<file path="config.mk">
export PLATFORM = asap7
export DESIGN_NAME = lsu_mw
export DESIGN_NICKNAME = d
export VERILOG_FILES = /design/src/rtl/lsu_mw.sv
export SDC_FILE = /design/constraint.sdc
export NUM_CORES = 1
export LEC_CHECK = 0
export ABC_AREA = 1
export BUFFER_PORTS_ARGS = -buffer_cell BUFx4_ASAP7_75t_R
export CAP_MARGIN = 10
export CORE_AREA = 1 1 15.5 15.7
export CORNER = TC
export CTS_CLUSTER_DIAMETER = 25
export DETAILED_ROUTE_END_ITERATION = 12
export DIE_AREA = 0 0 16.5 16.7
export GPL_TIMING_DRIVEN = 0
export PLACE_DENSITY = 0.88
export SYNTH_ARGS = -nofsm -noshare
export SYNTH_HDL_FRONTEND = slang
export SYNTH_SLANG_ARGS = --single-unit
export TNS_END_PERCENT = 5
</file>
<file path="constraint.sdc">
# times in ps, capacitances in fF
create_clock -name clk -period 776 [get_ports clk]
set_input_delay 155.2 -clock clk [delete_from_list [all_inputs] [get_ports clk]]
set_output_delay 155.2 -clock clk [all_outputs]
set_load 2 [all_outputs]
</file>
<file path="src/rtl/lsu_mw.sv">
// Memory/writeback stage: runs the data-bus load/store handshake for the MW
// instruction, formats load data and selects the register-file writeback value.
module lsu_mw #(
  parameter int TIMEOUT = 16
) (
  input  logic        clk,
  input  logic        rst,
  input  logic        reg_wrMW,
  input  logic        wr_enMW,
  input  logic        rd_enMW,
  input  logic [1:0]  wb_selMW,
  input  logic [2:0]  funct3MW,
  input  logic [31:0] alu_outMW,
  input  logic [31:0] wdataMW,
  input  logic [31:0] pcMW,
  output logic        dbus_req,
  output logic        dbus_we,
  output logic [31:0] dbus_addr,
  output logic [3:0]  dbus_be,
  output logic [31:0] dbus_wdata,
  input  logic        dbus_ack,
  input  logic [31:0] dbus_rdata,
  output logic        stall,
  output logic [31:0] wb_data,
  output logic        reg_wr_out,
  output logic        mem_err
);

  localparam int CNT_W = $clog2(TIMEOUT + 1);
  localparam logic [CNT_W-1:0] CNT_LAST = CNT_W'(TIMEOUT - 1);

  typedef enum logic [1:0] {IDLE, BUSY, DONE} state_t;

  state_t           state, state_nxt;
  logic [CNT_W-1:0] cnt;
  logic             tmo;
  logic [31:0]      rdata_q;

  logic       access, is_store, is_load, bad, start;
  logic [1:0] size, lane;

  function automatic logic [3:0] byte_en(input logic [1:0] sz, input logic [1:0] ln);
    case (sz)
      2'b00:   byte_en = 4'b0001 << ln;
      2'b01:   byte_en = ln[1] ? 4'b1100 : 4'b0011;
      default: byte_en = 4'b1111;
    endcase
  endfunction

  function automatic logic [31:0] store_data(input logic [1:0] sz, input logic [31:0] wd);
    case (sz)
      2'b00:   store_data = {4{wd[7:0]}};
      2'b01:   store_data = {2{wd[15:0]}};
      default: store_data = wd;
    endcase
  endfunction

  // Lane-align the captured word, then sign- or zero-extend by access type.
  function automatic logic [31:0] load_fmt(input logic [2:0] f3, input logic [1:0] ln,
                                           input logic [31:0] raw);
    logic        [31:0] sh;
    logic signed [7:0]  b;
    logic signed [15:0] h;
    logic signed [31:0] sx;
    sh = raw >> {ln, 3'b000};
    b  = sh[7:0];
    h  = sh[15:0];
    sx = '0;
    case (f3)
      3'b000: begin sx = b; load_fmt = sx; end
      3'b001: begin sx = h; load_fmt = sx; end
      3'b100: load_fmt = {24'd0, sh[7:0]};
      3'b101: load_fmt = {16'd0, sh[15:0]};
      default: load_fmt = raw;
    endcase
  endfunction

  assign size     = funct3MW[1:0];
  assign lane     = alu_outMW[1:0];
  assign access   = rd_enMW | wr_enMW;
  assign is_store = wr_enMW;
  assign is_load  = rd_enMW & ~wr_enMW;

  // Stores win when both enables are set, so load-only funct3 checks use is_load.
  assign bad = access & ((size == 2'b11)
                       | ((size == 2'b01) & lane[0])
                       | ((size == 2'b10) & (lane != 2'b00))
                       | (is_load & ((funct3MW == 3'b011) | (funct3MW == 3'b110)
                                     | (funct3MW == 3'b111)))
                       | (is_store & funct3MW[2]));

  assign start = access & ~bad;

  always_ff @(posedge clk or posedge rst) begin
    if (rst) state <= IDLE;
    else     state <= state_nxt;
  end

  always_comb begin
    state_nxt = state;
    stall     = 1'b0;
    mem_err   = 1'b0;
    case (state)
      IDLE: begin
        if (start) begin
          stall     = 1'b1;
          state_nxt = BUSY;
        end else if (bad) begin
          mem_err = 1'b1;
        end
      end
      BUSY: begin
        stall = 1'b1;
        if (dbus_ack || (cnt == CNT_LAST)) state_nxt = DONE;
      end
      DONE: begin
        mem_err   = tmo;
        state_nxt = IDLE;
      end
      default: state_nxt = IDLE;
    endcase
  end

  // Bus request/attributes are launched from IDLE and held stable through BUSY.
  always_ff @(posedge clk or posedge rst) begin
    if (rst) begin
      dbus_req   <= 1'b0;
      dbus_we    <= 1'b0;
      dbus_addr  <= '0;
      dbus_be    <= '0;
      dbus_wdata <= '0;
      rdata_q    <= '0;
      tmo        <= 1'b0;
      cnt        <= '0;
    end else begin
      case (state)
        IDLE: begin
          if (start) begin
            dbus_req   <= 1'b1;
            dbus_we    <= is_store;
            dbus_addr  <= {alu_outMW[31:2], 2'b00};
            dbus_be    <= byte_en(size, lane);
            dbus_wdata <= store_data(size, wdataMW);
            cnt        <= '0;
          end
        end
        BUSY: begin
          if (dbus_ack) begin
            rdata_q  <= dbus_rdata;
            dbus_req <= 1'b0;
          end else if (cnt == CNT_LAST) begin
            dbus_req <= 1'b0;
            tmo      <= 1'b1;
            rdata_q  <= '0;
          end else begin
            cnt <= cnt + 1'b1;
          end
        end
        DONE: tmo <= 1'b0;
        default: ;
      endcase
    end
  end

  always_comb begin
    case (wb_selMW)
      2'b01:   wb_data = tmo ? 32'd0 : load_fmt(funct3MW, lane, rdata_q);
      2'b10:   wb_data = pcMW + 32'd4;
      default: wb_data = alu_outMW;
    endcase
  end

  assign reg_wr_out = reg_wrMW & ~stall & ~mem_err;

endmodule

</file>
=== Word level (Yosys, flattened, before mapping) ===
Index checks and enable logic that the tools add are counted.

* Register bits: 108
* Input bits: 139
* Output and inout bits: 105
* Word-level logic and storage cells: 94

* Add/sub/neg operators: 2
* Equal/unequal tests: 20
* Shift-type cells: 2
* Mux-type cells: 27
* Bitwise operators: 20
* Reductions and logical operators: 14

{| class="wikitable"
|+ Operators by type and width
! operator !! count
|-
| $pmux 32 s2 || 2
|-
| $pmux 32 s4 || 1
|-
| $mux 32 || 3
|-
| $add 32x3->32 const B || 1
|-
| $shr 32x5->16 || 1
|-
| $mux 5 || 3
|-
| $eq 3x3->1 const B || 4
|-
| $ne 2x2->1 const B || 5
|-
| $pmux 5 s2 || 1
|-
| $and 1x1->1 || 9
|-
| $eq 2x2->1 const B || 4
|-
| $mux 1 || 8
|-
| $pmux 1 s2 || 4
|-
| $pmux 4 s2 || 1
|-
| $reduce_bool 2->1 || 4
|-
| $or 1x1->1 || 7
|-
| $eq 2x1->1 const B || 3
|-
| $reduce_and 2->1 || 3
|-
| $reduce_and 3->1 || 2
|-
| $add 5x1->5 const B || 1
|-
| $eq 5x4->1 const B || 1
|-
| $logic_not 2->1 || 2
|-
| $mux 2 || 2
|-
| $mux 4 || 1
|-
| 9 further kinds || 12
|}

=== Depth between registers and ports, before layout ===
Gate-level depths: netlist of run 1.

* Word-level depth: 14
* Depth in mapped cells: 10

=== Worst setup path before layout of run 1 ===
Ideal clock, no wire load.

* Path type: in2out
* Start: input port alu_outMW[1]
* End: output port wb_data[26]
* Arrival time: 341.3 ps
* Data required time: 620.8 ps
* Slack: 279.5 ps
* Stages on the path: 9
* Path through: BUFx6f INVx4 OAI21x1 NOR2x1 OAI21x1 BUFx6f NAND3x1 AOI21x1 NAND2x1

* Longest elaborated chain between the ends: 4

{| class="wikitable"
|+ RTL lines
! what !! line !! text
|-
| start: declaration || 13 || <nowiki>input logic [31:0] alu_outMW,</nowiki>
|-
| $shr 32x5->16 || 65 || <nowiki>sh = raw >> {ln, 3'b000};</nowiki>
|-
| $pmux 32 s4 || 69 || <nowiki>case (f3)</nowiki>
|-
| $mux 32 || 167 || <nowiki>2'b01: wb_data = tmo ? 32'd0 : load_fmt(funct3MW, lane, rdata_q);</nowiki>
|-
| $pmux 32 s2 || 166 || <nowiki>case (wb_selMW)</nowiki>
|-
| end: declaration || 24 || <nowiki>output logic [31:0] wb_data,</nowiki>
|}

No other way between the ends.

=== Worst setup path after layout of run 1 ===
* Start: input port funct3MW[1]
* End: output port wb_data[10]

* Longest elaborated chain between the ends: 4
* Elaborated cells between the ends (all ways): 7

{| class="wikitable"
|+ RTL lines
! what !! line !! text
|-
| start: declaration || 12 || <nowiki>input logic [2:0] funct3MW,</nowiki>
|-
| $eq 3x3->1 (tied with other cells) || 69 ||
|-
| $pmux 32 s4 * || 69 ||
|-
| $mux 32 * || 167 ||
|-
| $pmux 32 s2 * || 166 ||
|}

Mark *: on every way between the ends. The rest lies on a longest branch, timed or not.

==> results by group, run 1 <==
Outcome
  – Outcome: finished, final reports clean

Route
  – M4 wire len: 454 microns
  – Vias per inst: 6.859
  – M3 wire length: 1534 microns
  – # DRC: 0
  – Initial detailed-routing violation count: 200
  – DR pass1 iterations: 6
  – Antenna viol nets, final: 0
  – Routed length on M2: 1019 microns
  – Vias: 10390
  – Average wire per standard cell: 2.101 microns
  – Post-Route WL: 3183 microns

Final layout
  – # fillers: 1157
  – Synthesis-to-layout area growth: 28.18%
  – Ant. Diodes: 0
  – Final Instance Area: 158.8 sq um
  – Ratio of cells with drive above 1 in the final layout: 0.3006
  – Finished Layout Cells: 1515
  – Final core utilization: 0.7526
  – Layout Nets: 1542

Placed design
  – Pre-CTS setup slack: 205.7 ps
  – Detailed placement HPWL: 2671 microns
  – Dpl cell area: 156.9 sq um
  – Placed cells: 1500
  – Buffers on Ports: 239
  – Routability cong.: 0.6543

Worst setup path
  – CP max-delay cell: NAND2x1
  – CP Max Fanout: 10
  – Cell mode on critical path: OAI21x1
  – Max stage delay on crit path: 41 ps
  – Crit. End Element: primary output
  – CP startpoint kind: input port
  – Worst R2R Setup Slack: 483 ps
  – WP data arrival: 420 ps
  – CP Cell Sequence: BUFx4, INVx2, NAND2x1, NOR2x1, OAI21x1, BUFx3, BUFx6f, OAI21x1, OAI21x1, NAND2x1, BUFx4
  – Worst Path Required: 621 ps
  – Critical path class: in2out

Timing
  – Final hold violations: 0
  – Min Tclk post-route: 575.3 ps
  – Setup violators final: 0
  – Crit share post-route: 0.7413
  – Setup WS post-layout: 200.7 ps
  – Max-slew violations: 0
  – Clock Skews: 6.577 ps
  – Worst Tran Pin Value: 128.4 ps
  – Max Freq: 1738 MHz
  – Hold WS: 55.99 ps
  – RSZ-0062 raised after global routing: false
  – Setup TNS: 0 ps
  – Worst rel slew slack: 0.5986

Synth
  – Cell taking the most area after synthesis: DFFASRHQNx1
  – Most instantiated cells after synthesis: INVx1 (176), NAND2x1 (135), NOR2x1 (126), DFFASRHQNx1 (108), AO21x1 (97)
  – Share of the synthesized area in the top cell type: 0.3305
  – Synth Register Bits: 108
  – Async set-reset flop share out of synthesis: 1.000
  – Top cells by area, synth: DFFASRHQNx1 (33%), NAND2x1 (9.5%), NOR2x1 (8.9%), AO21x1 (6.8%), OAI21x1 (6.4%)
  – Post-Syn Area: 123.9 sq um
  – Mapped Cells: 1043
  – Post-synthesis sequential area ratio: 0.3305
  – Top-count cell post-synth: INVx1
  – Ys flop type: DFFASRHQNx1
  – Yosys synthesis warning count: 1
  – Avg Cell Area, Syn: 0.1188 sq um
  – Synth unique cells: 35

Floorplanning
  – Die ar.: 275.6 sq um
  – Die X-Extent: 16.50 microns
  – Overall die height: 16.70 microns
  – Initial Util: 0.5871
  – Ports: 244
  – # rows: 54
  – Core area: 211.0 sq um

Power
  – Leak: 114.3 nW
  – Final Power: 739.3 uW
  – IR Drop Worst-Case VDD: 1.446 mV
  – PD cells: 4656 mW/mm^2

Clock tree
  – H-tree Lvls: 3
  – CTS tree: done
  – Worst-skew pair later-pin latency: 71 ps
  – Clock transition at path regs: 33 ps
  – Postcts setup bufs: 0
  – CTS Buf Count: 9
  – Clk root buf: BUFx4
  – Clock Sinks: 108
  – Post-CTS resize count: 0
  – Clk buf depth: 2
  – Hold-fix buffers, CTS: 0

Global routing
  – Global-route wire length before repair: 4923 microns
  – Vias in the first global route: 9520
  – Total gr overflow: 0
  – Global-route usage over all layers: 0.1408
  – Largest net degree at the start of global routing: 48

Hold path
  – HP Class: reg2reg

Run
  – Max Cap Viol: 0
## cell families after synthesis
kind of cell,share of synthesized area
AOI/OAI and AO/OA,0.2335
xor gates and xnor gates,0.005178
buffers and inverters,0.1030
DFF,0.3305
other,0.0007061
and+or+nand+nor,0.3272
## cell type report
| cell class | instances | area, sq um | share of cell area |
|---|---|---|---|
| buffer | 56 | 4.724 | 0.02975 |
| clock buffer | 10 | 1.123 | 0.007070 |
| clock inverter | 5 | 0.7290 | 0.004591 |
| inverter | 181 | 8.063 | 0.05078 |
| multi-input combinational | 696 | 70.10 | 0.4415 |
| sequential | 108 | 40.94 | 0.2578 |
| tap | 108 | 3.149 | 0.01983 |
| tie | 110 | 4.811 | 0.03030 |
| timing repair buffer | 241 | 25.15 | 0.1584 |
## cells in the final DEF (no fill, tap or decap), types with 3 or more instances in the layout
| cell type | netlist | layout |
|---|---|---|
| AOI22x1 | 5 | 5 |
| DFFASRHQNx1 | 108 | 108 |
| AO22x1 | 11 | 11 |
| NAND3x1 | 44 | 44 |
| OR3x1 | 44 | 44 |
| AND3x1 | 10 | 10 |
| OAI21x1 | 68 | 68 |
| OR2x2 | 16 | 16 |
| AND2x2 | 40 | 40 |
| INVx2 | 3 | 3 |
| BUFx4 | 0 | 248 |
| BUFx2 | 32 | 32 |
| NOR3x1 | 3 | 3 |
| INVx3 | 1 | 4 |
| XNOR2x2 | 3 | 3 |
| BUFx3 | 18 | 18 |
| NAND2x1 | 135 | 135 |
| NOR2x1 | 126 | 126 |
| AO221x1 | 4 | 4 |
| TIEHIx1 | 1 | 108 |
| AO31x2 | 3 | 3 |
| AOI21x1 | 41 | 41 |
| INVx1 | 176 | 175 |
| BUFx6f | 4 | 4 |
| OA21x2 | 37 | 37 |
| AO21x1 | 97 | 97 |
## registers in the layout, summed over array words and instances (netlist names)
name,flops
tmo,1
rdata_q,32
dbus_addr,30
state,2
dbus_req,1
dbus_we,1
dbus_be,4
dbus_wdata,32
cnt,5
## per-layer routing
| metal | vias to the layer above | track usage |
|---|---|---|
| M7 | - | 0 |
| M6 | 0 | 0 |
| M5 | 2 | 0.04641 |
| M4 | 200 | 0.03766 |
| M3 | 922 | 0.2815 |
| M2 | 5360 | 0.3255 |
| M1 | 3907 | - |
## path summary, 6_finish.rpt
check,start,endpoint,cells past startpoint
setup / recovery,funct3MW[1],wb_data[10],11
hold / removal,rdata_q[17]$_DFFE_PP0P_,rdata_q[17]$_DFFE_PP0P_,1
setup reg to reg,cnt[0]$_DFFE_PP0P_,rdata_q[22]$_DFFE_PP0P_,7
hold reg to reg,rdata_q[17]$_DFFE_PP0P_,rdata_q[17]$_DFFE_PP0P_,1
max in group asynchronous,rst,dbus_addr[8]$_DFFE_PP0P_,3
min in group asynchronous,rst,cnt[0]$_DFFE_PP0P_,2
## power by group
part           switching (mW)  internal (mW)  leakage [nW]  total [mW]
clock network          0.0601         0.0308          2.04      0.0908
logic                   0.173          0.187          93.8       0.360
registers              0.0552          0.233          18.5       0.289
total                   0.288          0.451           114       0.739
## critical path, delay by kind of cell
kind	cells	cell delay (ps)
AOI/OAI and AO/OA	3	45
buffers and inverters	5	137
and+or+nand+nor	3	77
Power figures use the tool's default switching activity.
==> inputs of run 2 (changes only) <==
CORE_AREA = 1 1 16.9 17.1   (was 1 1 15.5 15.7)
DIE_AREA = 0 0 17.9 18.1   (was 0 0 16.5 16.7)
PLACE_DENSITY = 0.78   (was 0.88)
clock period = 470 ps   (was 776 ps; I/O delays follow)
==> results by group, run 2 (synthesis gave the netlist of run 1 again) <==
Clock tree
  – CTS tree: done
  – Clk root buf: BUFx4
  – Worst-skew pair later-pin latency: 71 ps (about the same)
  – Clock Sinks: 108 (unchanged)
  – CTS Buf Count: 9 (unchanged)
  – H-tree Lvls: 3 (unchanged)
  – Post-CTS resize count: 0 (unchanged)
  – Clk buf depth: 2 (unchanged)
  – Postcts setup bufs: 0 (unchanged)
  – Hold-fix buffers, CTS: 0 (unchanged)
  – Clock transition at path regs: 38 ps (+5 ps)

Worst setup path
  – CP startpoint kind: flop
  – Critical path class: reg2out
  – Crit. End Element: primary output
  – Worst R2R Setup Slack: 180 ps (-303 ps)
  – WP data arrival: 360 ps (-60 ps)
  – CP Max Fanout: 10 (unchanged)
  – Worst Path Required: 376 ps (-245 ps)

Timing
  – Max Freq: 2204 MHz
  – Clock Skews: 6.281 ps (-0.2952 ps)
  – Worst rel slew slack: 0.5895 (-0.009114)
  – Final hold violations: 0 (unchanged)
  – Min Tclk post-route: 453.8 ps
  – Worst Tran Pin Value: 131.4 ps (+2.917 ps)
  – Crit share post-route: 0.9655
  – Setup violators final: 0 (unchanged)
  – Max-slew violations: 0 (unchanged)

Global routing
  – M4 Resource Use GR: 0.02565 (-0.01201)
  – Vias in the first global route: 9510 (-0.11%)
  – M3 Usage GRT: 0.2383 (-0.04317)
  – M2 usage: 0.2819 (-0.04363)
  – Most Crowded Layer GR: M2
  – Global-route wire length before repair: 4921 microns (about the same)
  – Global-route usage over all layers: 0.1202 (-0.02061)
  – Total gr overflow: 0 (unchanged)
  – Largest net degree at the start of global routing: 47 (-2.1%)

Hold path
  – HP Class: in2reg

Route
  – Initial detailed-routing violation count: 207 (+3.5%)
  – Post-Route WL: 3256 microns (+2.3%)
  – M3 wire length: 1539 microns (+0.33%)
  – Vias per inst: 6.749 (-1.6%)
  – DR pass1 iterations: 4 (-2)
  – Vias: 10350 (-0.43%)
  – Antenna viol nets, final: 0 (unchanged)
  – Routed length on M2: 1198 microns (+18%)
  – Average wire per standard cell: 2.124 microns (+1.1%)
  – # DRC: 0 (unchanged)
  – M4 wire len: 321 microns (-29%)

Final layout
  – Finished Layout Cells: 1533 (+1.2%)
  – # fillers: 1410 (+22%)
  – Ratio of cells with drive above 1 in the final layout: 0.3046 (+0.003954)
  – Layout Nets: 1549 (+0.45%)
  – Synthesis-to-layout area growth: 29.65%
  – Most common cell after layout, fill and taps aside: BUFx4
  – Ant. Diodes: 0 (unchanged)
  – Commonest non-fill, non-tap cells in the layout: BUFx4 (248), INVx1 (175), NAND2x1 (135), NOR2x1 (126)
  – Final core utilization: 0.6372 (-0.1153)
  – Top flop regs: dbus_wdata x32, rdata_q x32, dbus_addr x30

Floorplanning
  – Initial Util: 0.4915 (-0.09561)
  – Die X-Extent: 17.90 microns (+8.5%)
  – Die ar.: 324.0 sq um (+18%)
  – Core area: 252.0 sq um (+19%)
  – Ports: 244 (unchanged)
  – # rows: 59 (+9.3%)
  – Overall die height: 18.10 microns (+8.4%)

Placed design
  – Buffers on Ports: 239 (unchanged)
  – Routability cong.: 0.6092 (-6.9%)
  – Placed cells: 1510 (+0.67%)
  – Detailed placement HPWL: 2737 microns (+2.5%)

Run
  – Max Cap Viol: 0 (unchanged)

Power
  – PD cells: 7679 mW/mm^2 (+65%)
  – IR Drop Worst-Case VDD: 3.843 mV (+170%)
  – Leak: 115.5 nW (+1.1%)

Outcome
  – Outcome: finished, final reports clean
## run 2: changes by cell type in the layout (fill, tap and decap cells not counted), sizes merged
cell     delta
BUF         +6
CKINVDC     +4
INV         -2
## run 2: worst paths after layout
check,cells past startpoint,to,start
hold / removal,2,dbus_wdata[5]$_DFFE_PP0P_,wdataMW[5]
min in group asynchronous,2,dbus_wdata[20]$_DFFE_PP0P_,rst
max in group asynchronous,3,dbus_addr[10]$_DFFE_PP0P_,rst
setup / recovery,10,wb_data[27],rdata_q[31]$_DFFE_PP0P_
setup reg to reg,7,rdata_q[24]$_DFFE_PP0P_,cnt[0]$_DFFE_PP0P_
hold reg to reg,1,rdata_q[12]$_DFFE_PP0P_,rdata_q[12]$_DFFE_PP0P_
## run 2: layer usage
layer | vias to the layer above | share of wire
M6 | 0 | 0
M5 | 0 | 0.060
M3 | 730 | 0.47
M1 | 3922 | -
M7 | - | 0
M2 | 5514 | 0.37
M4 | 180 | 0.099
## run 2: stage by stage
step	setup WS [ps]	instance area, sq um	setup TNS, ps	power [mW]	hold WS (ps)
after floorplan	88.04	128.6	0	0.8542	54.76
after global placement	-14.87	156.4	-1056	1.068	56.93
after detailed placement	19.39	157.2	0	1.076	56.91
after CTS	9.756	160.0	0	1.228	43.05
after global routing	-0.09631	160.6	-0.09631	1.276	39.11
final	16.21	160.6	0	1.233	43.00
## run 2: area by class of cell
| type | instances | area, sq um | area share |
|---|---|---|---|
| buffer | 56 | 4.724 | 0.02941 |
| clock buffer | 9 | 0.9185 | 0.005719 |
| clock inverter | 7 | 1.852 | 0.01153 |
| inverter | 181 | 8.063 | 0.05020 |
| multi-input combinational | 696 | 70.10 | 0.4365 |
| sequential | 108 | 40.94 | 0.2549 |
| tap | 118 | 3.441 | 0.02142 |
| tie | 110 | 4.811 | 0.02996 |
| timing repair buffer | 248 | 25.76 | 0.1604 |
## run 2: where the power goes
part,internal (mW),switching [mW]
clock,0.0475,0.110
combinational,0.314,0.287
sequential,0.385,0.0892
## run 2: critical path, stage by stage, from the launching register on
cell	delay (ps)
DFFASRHQNx1	69
INVx1	27
NAND2x1	16
AOI21x1	19
OAI21x1	13
BUFx3	33
BUFx6f	32
NAND3x1	19
AOI21x1	14
NAND2x1	17
BUFx4	27
==> inputs of run 3 (changes only) <==
CELL_PAD_IN_SITES_DETAIL_PLACEMENT = 0   (was not set)
CELL_PAD_IN_SITES_GLOBAL_PLACEMENT = 1   (was not set)
CORE_AREA = 1 1 19.2 19.4   (was 1 1 16.9 17.1)
DIE_AREA = 0 0 20.2 20.4   (was 0 0 17.9 18.1)
PLACE_DENSITY = not set   (was 0.78)
PLACE_DENSITY_LB_ADDON = 0.1   (was not set)
==> results by group, run 3 (synthesis gave the netlist of run 1 again) <==
Global routing
  – Total gr overflow: 0 (unchanged)
  – Largest net degree at the start of global routing: 43 (-8.5%)
  – Global-route usage over all layers: 0.1046 (-0.01566)
  – Vias in the first global route: 9273 (-2.5%)
  – Global-route wire length before repair: 5274 microns (+7.2%)

Worst setup path
  – Worst Path Required: 376 ps (about the same)
  – Cells on worst reg2reg path: 7 (unchanged)
  – CP startpoint kind: input port
  – WP data arrival: 358 ps (about the same)
  – CP Max Fanout: 10 (unchanged)
  – Critical path class: in2out
  – Crit. End Element: primary output

Final layout
  – Final core utilization: 0.4897 (-0.1475)
  – Ant. Diodes: 0 (unchanged)
  – Most common cell after layout, fill and taps aside: BUFx4
  – Layout Nets: 1548 (-0.065%)
  – Synthesis-to-layout area growth: 29.74% (about the same)
  – # fillers: 1859 (+32%)
  – Ratio of cells with drive above 1 in the final layout: 0.3048 (about the same)
  – Commonest non-fill, non-tap cells in the layout: BUFx4 (248), INVx1 (174), NAND2x1 (135), NOR2x1 (126)
  – Top flop regs: dbus_wdata x32, rdata_q x32, dbus_addr x30

Route
  – DR pass1 iterations: 3 (-1)
  – Vias: 10080 (-2.6%)
  – Average wire per standard cell: 2.301 microns (+8.3%)
  – M4 wire len: 271 microns (-16%)
  – Antenna viol nets, final: 0 (unchanged)
  – # DRC: 0 (unchanged)
  – Routed length on M2: 1505 microns (+26%)
  – Post-Route WL: 3562 microns (+9.4%)
  – Initial detailed-routing violation count: 223 (+7.7%)
  – M3 wire length: 1560 microns (+1.4%)
  – Vias per inst: 6.512 (-3.5%)

Timing
  – Worst rel slew slack: 0.5922 (+0.002710)
  – Crit share post-route: 0.9627 (-0.002814)
  – Min Tclk post-route: 452.5 ps (-1.323 ps)
  – Setup violators final: 0 (unchanged)
  – Hold WS: 26.79 ps (-16.21 ps)
  – RSZ-0062 raised after global routing: false
  – Final hold violations: 0 (unchanged)
  – Max-slew violations: 0 (unchanged)
  – Clock Skews: 6.509 ps (+0.2276 ps)
  – Worst Tran Pin Value: 130.5 ps (-0.8673 ps)
  – Max Freq: 2210 MHz (+0.29%)

Floorplanning
  – Initial Util: 0.3774 (-0.1141)
  – Die X-Extent: 20.20 microns (+13%)
  – # rows: 67 (+14%)
  – Die ar.: 412.1 sq um (+27%)
  – Core area: 328.2 sq um (+30%)
  – Overall die height: 20.40 microns (+13%)
  – Ports: 244 (unchanged)

Clock tree
  – H-tree Lvls: 3 (unchanged)
  – CTS Buf Count: 9 (unchanged)
  – Clk root buf: BUFx4
  – Clock Sinks: 108 (unchanged)
  – Worst-skew pair later-pin latency: 70 ps (about the same)
  – Clock transition at path regs: 35 ps (-4 ps)
  – Clk buf depth: 2 (unchanged)
  – CTS tree: done

Power
  – Leak: 116.2 nW (+0.66%)
  – IR Drop Worst-Case VDD: 2.052 mV (-47%)
  – PD cells: 7733 mW/mm^2 (+0.70%)

Hold path
  – HP Class: in2async

Placed design
  – Detailed placement HPWL: 2961 microns (+8.2%)
  – Buffers on Ports: 239 (unchanged)
  – Routability cong.: 0.5858 (-3.8%)

Run
  – Max Cap Viol: 0 (unchanged)

Outcome
  – Outcome: finished, final reports clean
run 3: report_power, final:
| group | leakage, nW | internal (mW) | switching, mW |
|---|---|---|---|
| sequential | 18.5 | 0.385 | 0.0905 |
| clock | 2.48 | 0.0657 | 0.103 |
| combinational | 95.3 | 0.313 | 0.285 |
run 3: metrics by stage:
step | area, sq um | TNS, ps | cells | worst slack (ps) | power (mW)
2_1_floorplan | 128.6 | 0 | 1151 | 88.04 | 0.8542
5_1_grt | 160.7 | 0 | 1548 | 0.9669 | 1.291
4_1_cts | 160.3 | 0 | 1543 | 6.444 | 1.246
3_3_place_gp | 156.9 | -2969 | 1524 | -33.79 | 1.077
3_5_place_dp | 158.1 | 0 | 1527 | 17.52 | 1.082
6_report | 160.7 | 0 | 1548 | 17.53 | 1.243
run 3: per-layer routing:
layer | track usage | vias to the layer above | part of all wire
M7 | 0 | - | 0
M6 | 0 | 0 | 0
M5 | 0.04050 | 4 | 0.063
M4 | 0.02291 | 164 | 0.076
M3 | 0.1902 | 552 | 0.44
M2 | 0.2610 | 5440 | 0.42
M1 | - | 3920 | -
run 3: what timing repair did:
| action | in CTS | in global routing |
|---|---|---|
| setup buffers | 0 | 5 |
| resized for setup | 0 | 1 |
| setup endpoints to repair | 0 | 10 |
| hold buffers | 0 | 0 |
run 3: cell type report:
class,count,area (sq um),area share
buffer,56,4.724,0.02939
clock buffer,12,1.502,0.009343
clock inverter,4,0.6415,0.003991
inverter,181,8.077,0.05025
multi-input combinational,696,70.10,0.4361
sequential,108,40.94,0.2547
tap,134,3.907,0.02431
tie,110,4.811,0.02993
timing repair buffer,247,26.03,0.1619
run 3: final timing paths:
path                                              start                        end  slack, ps
worst max register to register       cnt[0]$_DFFE_PP0P_    rdata_q[18]$_DFFE_PP0P_        179
max in group asynchronous                           rst  dbus_addr[31]$_DFFE_PP0P_        346
worst min register to register  rdata_q[16]$_DFFE_PP0P_    rdata_q[16]$_DFFE_PP0P_         55
worst max-delay path                        funct3MW[1]                wb_data[30]         18
min in group clk                          alu_outMW[16]  dbus_addr[16]$_DFFE_PP0P_         45
worst min-delay path                                rst         cnt[1]$_DFFE_PP0P_         27
run 3: critical path: stages:
cell	delay [ps]
BUFx4	27
INVx2	20
NAND2x1	33
NOR2x1	23
OAI21x1	14
BUFx3	33
BUFx6f	33
NAND3x1	17
AOI21x1	15
NAND2x1	17
BUFx4	27
